[config.mk]
export PLATFORM = asap7
export DESIGN_NAME = mem_port_arbiter_flat
export DESIGN_NICKNAME = d
export VERILOG_FILES = /design/src/rtl/mem_port_arbiter_pkg.sv /design/src/rtl/mem_port_arbiter_if.sv /design/src/rtl/mem_port_arbiter_pick.sv /design/src/rtl/mem_port_arbiter.sv /design/src/flat_wrapper.sv
export SDC_FILE = /design/constraint.sdc
export NUM_CORES = 1
export LEC_CHECK = 0
export BUFFER_PORTS_ARGS = -buffer_cell BUFx2_ASAP7_75t_R
export CAP_MARGIN = 5
export CORE_AREA = 1 1 45.9 46.1
export CORNER = BC
export DETAILED_ROUTE_END_ITERATION = 10
export DIE_AREA = 0 0 46.9 47.1
export SYNTH_ARGS = -nofsm -noshare
export SYNTH_HDL_FRONTEND = slang
export SYNTH_SLANG_ARGS = --single-unit
[constraint.sdc]
# times in ps, capacitances in fF
create_clock -name clk_i -period 407 [get_ports clk_i]
set_input_delay 40.7 -clock clk_i [delete_from_list [all_inputs] [get_ports clk_i]]
set_output_delay 40.7 -clock clk_i [all_outputs]
set_load 0.5 [all_outputs]
[src/rtl/mem_port_arbiter_pkg.sv]
// Shared definitions for the cache-line memory port arbiter: FSM states,
// requester IDs and the line-offset helper.
package mem_port_arbiter_pkg;

  typedef enum logic [1:0] {
    ST_IDLE    = 2'd0,
    ST_GNT_I   = 2'd1,
    ST_GNT_D   = 2'd2,
    ST_RELEASE = 2'd3
  } arb_state_e;

  typedef enum logic {
    REQ_I = 1'b0,
    REQ_D = 1'b1
  } req_id_e;

  localparam int LINE_OFF_BITS = 5;

  // Number of byte-offset bits inside one cache line of clsize bits.
  function automatic int line_off_bits(input int clsize);
    return $clog2(clsize / 32'sd8);
  endfunction

endpackage

[src/rtl/mem_port_arbiter_if.sv]
// Memory-controller side bus of the arbiter: one line-sized request/ready
// handshake. master = arbiter, slave = memory controller.
interface mem_port_arbiter_if #(
  parameter int XLEN   = 32,
  parameter int CLSIZE = 256
);
  logic              m_strobe_o;
  logic              m_rw_o;
  logic [XLEN-1:0]   m_addr_o;
  logic [CLSIZE-1:0] m_data_o;
  logic              m_ready_i;
  logic [CLSIZE-1:0] m_data_i;

  modport master (
    output m_strobe_o, m_rw_o, m_addr_o, m_data_o,
    input  m_ready_i, m_data_i
  );

  modport slave (
    input  m_strobe_o, m_rw_o, m_addr_o, m_data_o,
    output m_ready_i, m_data_i
  );
endinterface

[src/rtl/mem_port_arbiter_pick.sv]
// Combinational tie-break between the I-cache and D-cache strobes; on a tie
// the requester named by the priority pointer wins.
module mem_arb_pick
  import mem_port_arbiter_pkg::*;
(
  input  logic    i_req,
  input  logic    d_req,
  input  req_id_e prio,
  output req_id_e winner,
  output logic    valid
);

  // Winner selection: a lone requester always wins, ties go to the pointer.
  always_comb begin
    winner = REQ_D;
    valid  = i_req | d_req;
    if (i_req && d_req) begin
      winner = prio;
    end else if (i_req) begin
      winner = REQ_I;
    end else begin
      winner = REQ_D;
    end
  end

endmodule

[src/rtl/mem_port_arbiter.sv]
// Arbitrates the single cache-line memory port between I-cache and D-cache.
// Define MEM_ARB_ROUND_ROBIN_EN for round-robin ties; default is D-cache priority.
module mem_port_arbiter
  import mem_port_arbiter_pkg::*;
#(
  parameter int XLEN   = 32,
  parameter int CLSIZE = 256
) (
  input  logic              clk_i,
  input  logic              rst_i,
  input  logic              i_strobe_i,
  input  logic [XLEN-1:0]   i_addr_i,
  output logic              i_ready_o,
  output logic [CLSIZE-1:0] i_data_o,
  input  logic              d_strobe_i,
  input  logic              d_rw_i,
  input  logic [XLEN-1:0]   d_addr_i,
  input  logic [CLSIZE-1:0] d_data_i,
  output logic              d_ready_o,
  output logic [CLSIZE-1:0] d_data_o,
  mem_port_arbiter_if.master mem
);

  localparam int              OFF_BITS  = line_off_bits(CLSIZE);
  localparam logic [XLEN-1:0] ADDR_MASK = {XLEN{1'b1}} << OFF_BITS;

  arb_state_e        state_r;
  logic              m_strobe_r;
  logic              m_rw_r;
  logic [XLEN-1:0]   m_addr_r;
  logic [CLSIZE-1:0] m_data_r;
  req_id_e           prio_s;
  req_id_e           pick_winner_s;
  logic              pick_valid_s;

`ifdef MEM_ARB_ROUND_ROBIN_EN
  req_id_e           prio_r;
  assign prio_s = prio_r;
`else
  assign prio_s = REQ_D;
`endif

  mem_arb_pick u_pick (
    .i_req  (i_strobe_i),
    .d_req  (d_strobe_i),
    .prio   (prio_s),
    .winner (pick_winner_s),
    .valid  (pick_valid_s)
  );

  // Transaction FSM with registered memory-side request.
  always_ff @(posedge clk_i) begin
    if (rst_i) begin
      state_r    <= ST_IDLE;
      m_strobe_r <= 1'b0;
      m_rw_r     <= 1'b0;
      m_addr_r   <= {XLEN{1'b0}};
      m_data_r   <= {CLSIZE{1'b0}};
`ifdef MEM_ARB_ROUND_ROBIN_EN
      prio_r     <= REQ_D;
`endif
    end else begin
      case (state_r)
        ST_IDLE: begin
          if (pick_valid_s) begin
            m_strobe_r <= 1'b1;
            if (pick_winner_s == REQ_D) begin
              m_rw_r   <= d_rw_i;
              m_addr_r <= d_addr_i & ADDR_MASK;
              m_data_r <= d_data_i;
              state_r  <= ST_GNT_D;
            end else begin
              m_rw_r   <= 1'b0;
              m_addr_r <= i_addr_i & ADDR_MASK;
              m_data_r <= {CLSIZE{1'b0}};
              state_r  <= ST_GNT_I;
            end
`ifdef MEM_ARB_ROUND_ROBIN_EN
            prio_r <= (pick_winner_s == REQ_D) ? REQ_I : REQ_D;
`endif
          end
        end
        ST_GNT_I, ST_GNT_D: begin
          if (mem.m_ready_i) begin
            m_strobe_r <= 1'b0;
            state_r    <= ST_RELEASE;
          end
        end
        // Strobes are ignored here: requesters may still show a stale 1.
        ST_RELEASE: state_r <= ST_IDLE;
        default:    state_r <= ST_IDLE;
      endcase
    end
  end

  assign mem.m_strobe_o = m_strobe_r;
  assign mem.m_rw_o     = m_rw_r;
  assign mem.m_addr_o   = m_addr_r;
  assign mem.m_data_o   = m_data_r;

  assign i_ready_o = mem.m_ready_i & (state_r == ST_GNT_I);
  assign d_ready_o = mem.m_ready_i & (state_r == ST_GNT_D);
  assign i_data_o  = mem.m_data_i;
  assign d_data_o  = mem.m_data_i;

endmodule

[src/flat_wrapper.sv]
// flat-port wrapper written by rule: the top's interface ports become plain ports
module mem_port_arbiter_flat import mem_port_arbiter_pkg::*;
#(
  parameter int XLEN   = 32,
  parameter int CLSIZE = 256
)
  (clk_i, rst_i, i_strobe_i, i_addr_i, i_ready_o, i_data_o, d_strobe_i, d_rw_i, d_addr_i, d_data_i, d_ready_o, d_data_o, mem_m_strobe_o, mem_m_rw_o, mem_m_addr_o, mem_m_data_o, mem_m_ready_i, mem_m_data_i);
  mem_port_arbiter_if #(.XLEN(XLEN), .CLSIZE(CLSIZE)) mem_i ();
  input  logic clk_i;
  input  logic rst_i;
  input  logic i_strobe_i;
  input  logic [XLEN-1:0] i_addr_i;
  output logic i_ready_o;
  output logic [CLSIZE-1:0] i_data_o;
  input  logic d_strobe_i;
  input  logic d_rw_i;
  input  logic [XLEN-1:0] d_addr_i;
  input  logic [CLSIZE-1:0] d_data_i;
  output logic d_ready_o;
  output logic [CLSIZE-1:0] d_data_o;
  output wire logic [$bits(mem_i.m_strobe_o)-1:0] mem_m_strobe_o;
  output wire logic [$bits(mem_i.m_rw_o)-1:0] mem_m_rw_o;
  output wire logic [$bits(mem_i.m_addr_o)-1:0] mem_m_addr_o;
  output wire logic [$bits(mem_i.m_data_o)-1:0] mem_m_data_o;
  input wire logic [$bits(mem_i.m_ready_i)-1:0] mem_m_ready_i;
  input wire logic [$bits(mem_i.m_data_i)-1:0] mem_m_data_i;
  assign mem_m_strobe_o = mem_i.m_strobe_o;
  assign mem_m_rw_o = mem_i.m_rw_o;
  assign mem_m_addr_o = mem_i.m_addr_o;
  assign mem_m_data_o = mem_i.m_data_o;
  assign mem_i.m_ready_i = mem_m_ready_i;
  assign mem_i.m_data_i = mem_m_data_i;
  mem_port_arbiter #(.XLEN(XLEN), .CLSIZE(CLSIZE)) u_core (.clk_i(clk_i), .rst_i(rst_i), .i_strobe_i(i_strobe_i), .i_addr_i(i_addr_i), .i_ready_o(i_ready_o), .i_data_o(i_data_o), .d_strobe_i(d_strobe_i), .d_rw_i(d_rw_i), .d_addr_i(d_addr_i), .d_data_i(d_data_i), .d_ready_o(d_ready_o), .d_data_o(d_data_o), .mem(mem_i));
endmodule
==> results.txt, run 1 <==
status - completed
Yosys top cell by area - DFFHQNx1
Worst-Margin Slew - 196.8 ps
n_diodes - 0
DRC Markers - 0
DP HPWL - 10.60 mm
Non-Filler Cell Area, Final - 294.7 sq um
VDD IR-drop max - 4.023 mV
worst r2r path cells - 5
post-place setup slack - 136.2 ps
wire length of the first global-routing pass - 15.82 mm
# hold bufs at CTS - 515
share of cells above drive strength 1 - 57.97%
largest net degree at the start of global routing - 65
Multi-input gate area - 75.32 sq um
area grow syn2layout - 27.55%
postcts setup bufs - 0
Post-synth top cells - BUFx2, INVx1, DFFHQNx1, AND2x2, OAI22x1
Final min period - 276.8 ps
cts repair resizes - 0
Total GRT Usage - 6.485%
Reg clk slew, reported paths - 12 ps
setup tns final - 0 ps
Die H - 47.10 microns
Post-DP Area - 243.5 sq um
Worst Skew - 6.336 ps
final worst slack - 130.2 ps
Placement Rows - 166
worst reg-to-reg setup slack - 130 ps
Avg WL per Cell - 4.005 microns
Max Root-Sink Buffers - 3
pwr dens - 11,200 mW/mm^2
port bufs - 602
Final nets - 3,261
fin crit share - 68.01%
CTS sink cnt - 287
CTS H-tree depth - 1
asr flop ratio synth - 0%
post-route ant nets - 0
total CTS buffers - 21
most common cell in the netlist - BUFx2
Reg area - 83.69 sq um
worst skew pair latency - 66 ps
Final Hold Fails - 0
Synth top area share - 36.22%
synthesized area - 231.0 sq um
relative slew slack - 38.51%
Via Count - 19.14k
Syn Inst Count - 2,095
max-cap viol count - 0
Initial Utilization - 11.49%
Yosys reg bits - 287
number of I/O pins - 1,386
Die Width - 46.90 microns
Worst Path Max Fanout - 48
Achievable Freq - 3613 MHz
CP required - 470 ps
# fillers - 7,829
first-pass iteration count of the detailed router - 4
R2R Path End - u_core.mem.m_addr_o[5]$_SDFFE_PP0P_
kind of critical path - reg2reg
CTS tree - done
Overflow after GRT - 0
Worst Setup SP - u_core.state_r[0]$_SDFFE_PP0P_
Final setup viols - 0
Via-to-Cell Ratio - 6.160
fin. max-slew vios - 0
Leakage - 0.1669 uW
Post-Layout Cell Count - 3,107
Critical Path End - u_core.mem.m_addr_o[5]$_SDFFE_PP0P_
DRT Wirelength - 12.44 mm
Post-Syn Area per Cell - 0.1103 sq um
CP endpoint kind - flip-flop
largest cells by area after synthesis - DFFHQNx1, BUFx2, OAI22x1
clock tree root buffer cell - BUFx16f
crit start category - flip-flop
R2R Path Start - u_core.state_r[0]$_SDFFE_PP0P_
RSZ-0062 raised after global routing - no
YS warnings - 1
distinct cell type count after synthesis - 21
Placed Cells - 2,537
Main synth FF type - DFFHQNx1
core area - 0.002011 sq mm
Hold Crit Class - in2reg
GPL Wtd Cong - 0.6251
CP arrival - 339 ps
die area - 0.002209 sq mm
1st-iter DRT viols - 217
number of global-route vias before repair - 18.30k
sequential area share after synthesis - 36.22%
[registers in the layout, summed over array words and instances (netlist names)]
name and flops:
u_core.mem.m_strobe_o 1, u_core.mem.m_data_o 256, u_core.state_r 2, u_core.mem.m_addr_o 27, u_core.mem.m_rw_o 1
[cell usage in the layout, fill, tap and decap left out]
master,netlist,layout
OAI22x1,257,257
BUFx16f,0,3
OA21x2,56,56
OA211x2,1,1
OA31x2,27,27
NAND3x2,0,1
INVx8,0,3
CKINVDCx12,0,1
CKINVDCx11,0,1
CKINVDCx9p33,0,1
NAND2x1,1,1
AO21x1,4,4
AND3x1,30,30
TIELOx1,1,5
CKINVDCx8,0,3
BUFx2,566,1138
INVx6,0,2
BUFx6f,19,7
DFFHQNx1,287,287
AOI21x1,1,1
INVx3,0,2
AND2x2,257,257
BUFx3,23,37
INVx1,547,546
XOR2x2,1,1
BUFx24,0,19
[cell families (layout without fill, tap and decap cells)]
logic type / after synthesis / after routing / share of synthesized area (%)
buffers and inverters: 1171 / 1763 / 31.21
AND/OR/NAND/NOR: 289 / 289 / 10.97
AO/OA/AOI/OAI: 346 / 346 / 21.50
XOR/XNOR: 1 / 1 / 0.06942
flip-flops: 287 / 287 / 36.22
other: 1 / 5 / 0.01893
[through the flow]
stage | total power [uW] | hold WS (ps) | utilization [%]
after global routing | 3416 | 0.1213 | 14.65
final | 3302 | 5.589 | 14.65
after global placement | 1989 | 45.46 | 12.10
after floorplan | 1854 | 35.43 | -
after CTS | 3340 | -9.856 | 14.58
after detailed placement | 1989 | 46.08 | 12.10
[worst min path at each step]
stage,start,to,cells after the start
after floorplan,rst_i,u_core.mem.m_strobe_o$_SDFFE_PP0P_,1
after global placement,u_core.mem.m_strobe_o$_SDFFE_PP0P_,u_core.mem.m_strobe_o$_SDFFE_PP0P_,2
after detailed placement,u_core.mem.m_strobe_o$_SDFFE_PP0P_,u_core.mem.m_strobe_o$_SDFFE_PP0P_,2
after CTS,d_data_i[158],u_core.mem.m_data_o[158]$_SDFFE_PP0P_,4
after global routing,d_data_i[141],u_core.mem.m_data_o[141]$_SDFFE_PP0P_,4
final,d_data_i[120],u_core.mem.m_data_o[120]$_SDFFE_PP0P_,4
[final cells by class]
cell class | instances | share of cell area, %
inverter | 547 | 8.129
clock inverter | 12 | 0.9747
timing repair buffer | 1181 | 29.57
sequential | 287 | 28.40
clock buffer | 23 | 3.172
tap | 416 | 4.117
multi-input combinational | 636 | 25.56
tie | 5 | 0.07422
[report_power, final]
| part | total [uW] | leakage (uW) | switching, uW | internal (uW) |
|---|---|---|---|---|
| clock network | 1230 | 0.0113 | 502 | 730 |
| registers | 1250 | 0.0468 | 64.9 | 1180 |
| logic | 821 | 0.109 | 410 | 411 |
| total | 3300 | 0.167 | 978 | 2320 |
[critical path: stages (launching register included)]
cell and delay [ps]:
DFFHQNx1 59, OA211x2 73, BUFx6f 41, OA21x2 33, OA31x2 19, BUFx2 13
[metal layers]
| metal | GRT usage [%] | share of wire, % | vias up | wire length, microns |
|---|---|---|---|---|
| M1 | - | - | 6947 | - |
| M4 | 6.442 | 19 | 908 | 2372 |
| M5 | 3.500 | 10 | 339 | 1258 |
| M7 | 0 | 0.032 | - | 4 |
| M2 | 11.26 | 32 | 9521 | 3921 |
| M3 | 10.17 | 36 | 1389 | 4448 |
| M6 | 2.222 | 3.5 | 36 | 439 |
Note: power is estimated with default switching activity, not from simulation.
==> run 2: changes to the inputs <==
==> constraint.sdc (replaced) <==
# times in ps, capacitances in fF
create_clock -name clk_i -period 260 [get_ports clk_i]
set_input_delay 26 -clock clk_i [delete_from_list [all_inputs] [get_ports clk_i]]
set_output_delay 26 -clock clk_i [all_outputs]
set_load 0.5 [all_outputs]
==> results.txt, run 2 (synthesized netlist as in run 1, its figures left out) <==
status - completed
M2 WL - 4.010 mm
DRC Markers - 0
area grow syn2layout - 36.31%
# fillers - 7,894
Post-DP Area - 246.0 sq um
Non-Filler Cell Area, Final - 314.9 sq um
Worst-Margin Slew - 114.5 ps
CTS tree - done
combinational cell fraction of total power - 26.6%
1st-iter DRT viols - 234
worst r2r path cells - 6
Sw Share - 28.80%
post-place setup slack - 52.25 ps
Final Hold Fails - 0
GPL Wtd Cong - 0.6132
CTS sink cnt - 287
post-route ant nets - 0
routed length on M3 - 4.629 mm
relative slew slack - 64.23%
fin. max-slew vios - 0
Max Root-Sink Buffers - 3
R2R Path End - u_core.mem.m_data_o[53]$_SDFFE_PP0P_
DP HPWL - 10.70 mm
top sig layer - M7
Routed M4 length - 2.430 mm
R2R Path Start - u_core.state_r[0]$_SDFFE_PP0P_
worst reg-to-reg setup slack - 59 ps
Overflow after GRT - 0
CP peak stage delay - 37 ps
Crit path top cell by count - BUFx3
port bufs - 602
pwr dens - 16,650 mW/mm^2
Final min period - 200.9 ps
Slowest cell on crit path - DFFHQNx1
worst skew pair latency - 64 ps
wire length of the first global-routing pass - 15.82 mm
most frequent cells in the layout - BUFx2, INVx1, DFFHQNx1
Final nets - 3,529
Die H - 47.10 microns
setup tns final - 0 ps
max-cap viol count - 0
CTS H-tree depth - 1
Placement Rows - 166
Worst Path Max Fanout - 16
Clk pwr share - 36.2%
RSZ-0062 raised after global routing - no
CP arrival - 262 ps
total CTS buffers - 20
kind of critical path - reg2reg
critical path, cell by cell - BUFx3 -> NAND3x2 -> BUFx6f -> BUFx3 -> OAI22x1 -> AND2x2
n_diodes - 0
Via Count - 20.19k
number of I/O pins - 1,386
crit start category - flip-flop
first-pass iteration count of the detailed router - 4
Worst Setup SP - u_core.state_r[0]$_SDFFE_PP0P_
Worst Skew - 5.259 ps
VDD IR-drop max - 5.825 mV
commonest non-fill, non-tap cell in the layout - BUFx2
clock tree root buffer cell - BUFx16f
die area - 0.002209 sq mm
Achievable Freq - 4978 MHz
Die Width - 46.90 microns
CP required - 321 ps
fin crit share - 77.27%
CP endpoint kind - flip-flop
Reg clk slew, reported paths - 13 ps
Total GRT Usage - 6.518%
min-delay src - d_data_i[156]
Placed Cells - 2,556
share of cells above drive strength 1 - 61.80%
core area - 0.002011 sq mm
Final setup viols - 0
DRT Wirelength - 12.71 mm
Initial Utilization - 11.49%
WHS Path Cells - 5
largest net degree at the start of global routing - 41
number of global-route vias before repair - 18.37k
Post-Layout Cell Count - 3,377
hold_ws - 2.724 ps
Largest register FFs - 256
Hold Path End - u_core.mem.m_data_o[156]$_SDFFE_PP0P_
Sw Pwr - 1510 uW
Leakage - 0.1803 uW
Via-to-Cell Ratio - 5.980
Hold Crit Class - in2reg
Reg power frac - 37.2%
Avg WL per Cell - 3.763 microns
total internal power - 3732 uW
postcts setup bufs - 0
final worst slack - 59.11 ps
## run 2: cell types whose count changed in the layout (fill, tap and decap cells not counted), sizes merged
| cell | delta |
|---|---|
| BUF | +274 |
| CKINVDC | -2 |
| INV | -2 |
## run 2: worst max-delay path by stage
stage | endpoint | cells past startpoint
5_1_grt | u_core.mem.m_data_o[83]$_SDFFE_PP0P_ | 6
3_3_place_gp | u_core.mem.m_data_o[244]$_SDFFE_PP0P_ | 6
2_1_floorplan | u_core.mem.m_data_o[100]$_SDFFE_PP0P_ | 7
6_report | u_core.mem.m_data_o[53]$_SDFFE_PP0P_ | 6
4_1_cts | d_ready_o | 4
3_5_place_dp | u_core.mem.m_data_o[244]$_SDFFE_PP0P_ | 6
## run 2: layout make-up
type	instances	area, sq um	share of cell area [%]
clock inverter	8	1.823	0.5787
tap	416	12.13	3.852
clock buffer	28	9.885	3.139
tie	5	0.2187	0.06944
sequential	287	83.69	26.57
inverter	547	23.95	7.606
timing repair buffer	1450	107.9	34.26
multi-input combinational	636	75.32	23.92
## run 2: critical path: cells and delay by family (launching register included)
family                 cells  cell delay [ps]
and+or+nand+nor            2               44
AOI/OAI and AO/OA          1               13
buffers and inverters      3               84
DFF                        1               37
## run 2: metal layers
metal	vias to the layer above	track usage (%)
M2	9966	11.13
M7	-	0
M1	7485	-
M4	927	6.793
M3	1454	10.27
M5	336	3.449
M6	26	2.061
## run 2: repair_timing
| action | 4_1_cts | 5_1_grt |
|---|---|---|
| hold buffers | 521 | 264 |
| gates resized for setup | 0 | 0 |
| endpoints found under the hold margin | 287 | 137 |
## run 2: stage by stage
step / util (%) / power [uW]
final: 15.66 / 5242
after global routing: 15.66 / 5417
after CTS: 14.70 / 5202
after detailed placement: 12.23 / 3137
after global placement: 12.23 / 3137
after floorplan: - / 2902
## run 2: power by group through the flow
stage          Combinational, uW  Sequential [uW]  Clock, uW
2_1_floorplan                919             1980          0
3_5_place_dp                1130             2000          0
4_1_cts                     1320             1950       1930
3_3_place_gp                1130             2000          0
5_1_grt                     1480             1950       1980
6_report                    1400             1950       1900
==> run 3: changes to the inputs <==
==> constraint.sdc (replaced) <==
# times in ps, capacitances in fF
create_clock -name clk_i -period 200 [get_ports clk_i]
set_input_delay 20 -clock clk_i [delete_from_list [all_inputs] [get_ports clk_i]]
set_output_delay 20 -clock clk_i [all_outputs]
set_load 0.5 [all_outputs]
==> results.txt, run 3 (synthesized netlist as in run 1, its figures left out) <==
commonest non-fill, non-tap cell in the layout - BUFx2
Final min period - 198.8 ps
Placed Cells - 2,567
Largest register FFs - 256
first-pass iteration count of the detailed router - 4
worst skew pair latency - 66 ps
Non-Filler Cell Area, Final - 333.2 sq um
CP endpoint kind - flip-flop
Worst Path Max Fanout - 10
Total GRT Usage - 6.519%
pwr dens - 21,380 mW/mm^2
Reg clk slew, reported paths - 16 ps
DP HPWL - 10.74 mm
post-route ant nets - 0
Post-DP Area - 248.1 sq um
area grow syn2layout - 44.21%
number of global-route vias before repair - 18.57k
Via-to-Cell Ratio - 5.968
kind of critical path - reg2reg
hold_ws - 2.793 ps
DRT Wirelength - 12.95 mm
Leakage - 0.1936 uW
Post-Layout Cell Count - 3,581
fin. max-slew vios - 0
Initial Utilization - 11.49%
Final Power - 7124 uW
relative slew slack - 61.47%
Overflow after GRT - 0
Worst-Margin Slew - 123.3 ps
VDD IR-drop max - 10.85 mV
port bufs - 602
CP required - 256 ps
RSZ-0062 raised after global routing - yes
status - completed
CTS tree - done
number of I/O pins - 1,386
wire length of the first global-routing pass - 15.83 mm
total CTS buffers - 20
most frequent cells in the layout - BUFx2, INVx1, DFFHQNx1
1st-iter DRT viols - 279
Via Count - 21.37k
setup tns final - 0 ps
Die H - 47.10 microns
die area - 0.002209 sq mm
clock tree root buffer cell - BUFx16f
Final setup viols - 0
core area - 0.002011 sq mm
largest net degree at the start of global routing - 45
CP arrival - 255 ps
Final nets - 3,733
Max Root-Sink Buffers - 3
Placement Rows - 166
crit start category - flip-flop
share of cells above drive strength 1 - 64.30%
CTS sink cnt - 287
fin crit share - 99.38%
Hold Crit Class - in2reg
Avg WL per Cell - 3.617 microns
CTS H-tree depth - 1
Worst Skew - 5.526 ps
DRC Markers - 0
GPL Wtd Cong - 0.6221
n_diodes - 0
Final Hold Fails - 0
Achievable Freq - 5031 MHz
Die Width - 46.90 microns
max-cap viol count - 0
-- run 3: repair_timing --
action                     CTS  global route
gates resized for setup      4            14
setup endpoints to repair    2           129
setup buffers                2             2
pin swaps                    0             4
hold buffers               524           450
hold endpoints to repair   287           160
-- run 3: cell type report --
class	instances	area (sq um)
clock buffers	29	10.51
clock inverters	7	2.114
fillers	7873	1678
inverters	547	23.97
multi-input cells	636	75.32
flip-flops and latches	287	83.69
well taps	416	12.13
tie cells	5	0.2187
repair buffers	1654	125.2
-- run 3: path summary, 6_finish.rpt --
kind | cells after the start | start | to | slack, ps
worst min-delay path | 6 | d_data_i[6] | u_core.mem.m_data_o[6]$_SDFFE_PP0P_ | 3
worst max register to register | 7 | u_core.state_r[0]$_SDFFE_PP0P_ | u_core.mem.m_data_o[89]$_SDFFE_PP0P_ | 1
worst max-delay path | 7 | u_core.state_r[0]$_SDFFE_PP0P_ | u_core.mem.m_data_o[89]$_SDFFE_PP0P_ | 1
worst min register to register | 2 | u_core.mem.m_data_o[117]$_SDFFE_PP0P_ | u_core.mem.m_data_o[117]$_SDFFE_PP0P_ | 48
-- run 3: metal layers --
layer | wire length [microns] | up-vias | GRT usage [%]
M7 | 1 | - | 0
M5 | 1192 | 328 | 3.378
M6 | 399 | 16 | 2.050
M4 | 2487 | 945 | 7.023
M3 | 4849 | 1576 | 10.36
M1 | - | 7893 | -
M2 | 4021 | 10610 | 10.89
-- run 3: where the power goes --
part           switching (uW)  internal [uW]
Sequential                127           2410
Clock                     967           1610
Combinational             931           1090
Total                    2020           5100
-- run 3: through the flow --
step / worst slack (ps) / util [%]
after floorplan: 23.25 / -
after global placement: 2.317 / 12.34
after detailed placement: 1.783 / 12.34
after CTS: 0.08994 / 14.88
after global routing: -5.529 / 16.57
final: 1.242 / 16.57
-- run 3: worst max-delay path, stage by stage (launching register included) --
cell and delay (ps):
DFFHQNx1 40, OA211x2 35, BUFx6f 16, BUFx12f 20, BUFx6f 19, OAI22x1 13, BUFx2 16, AND2x2 13
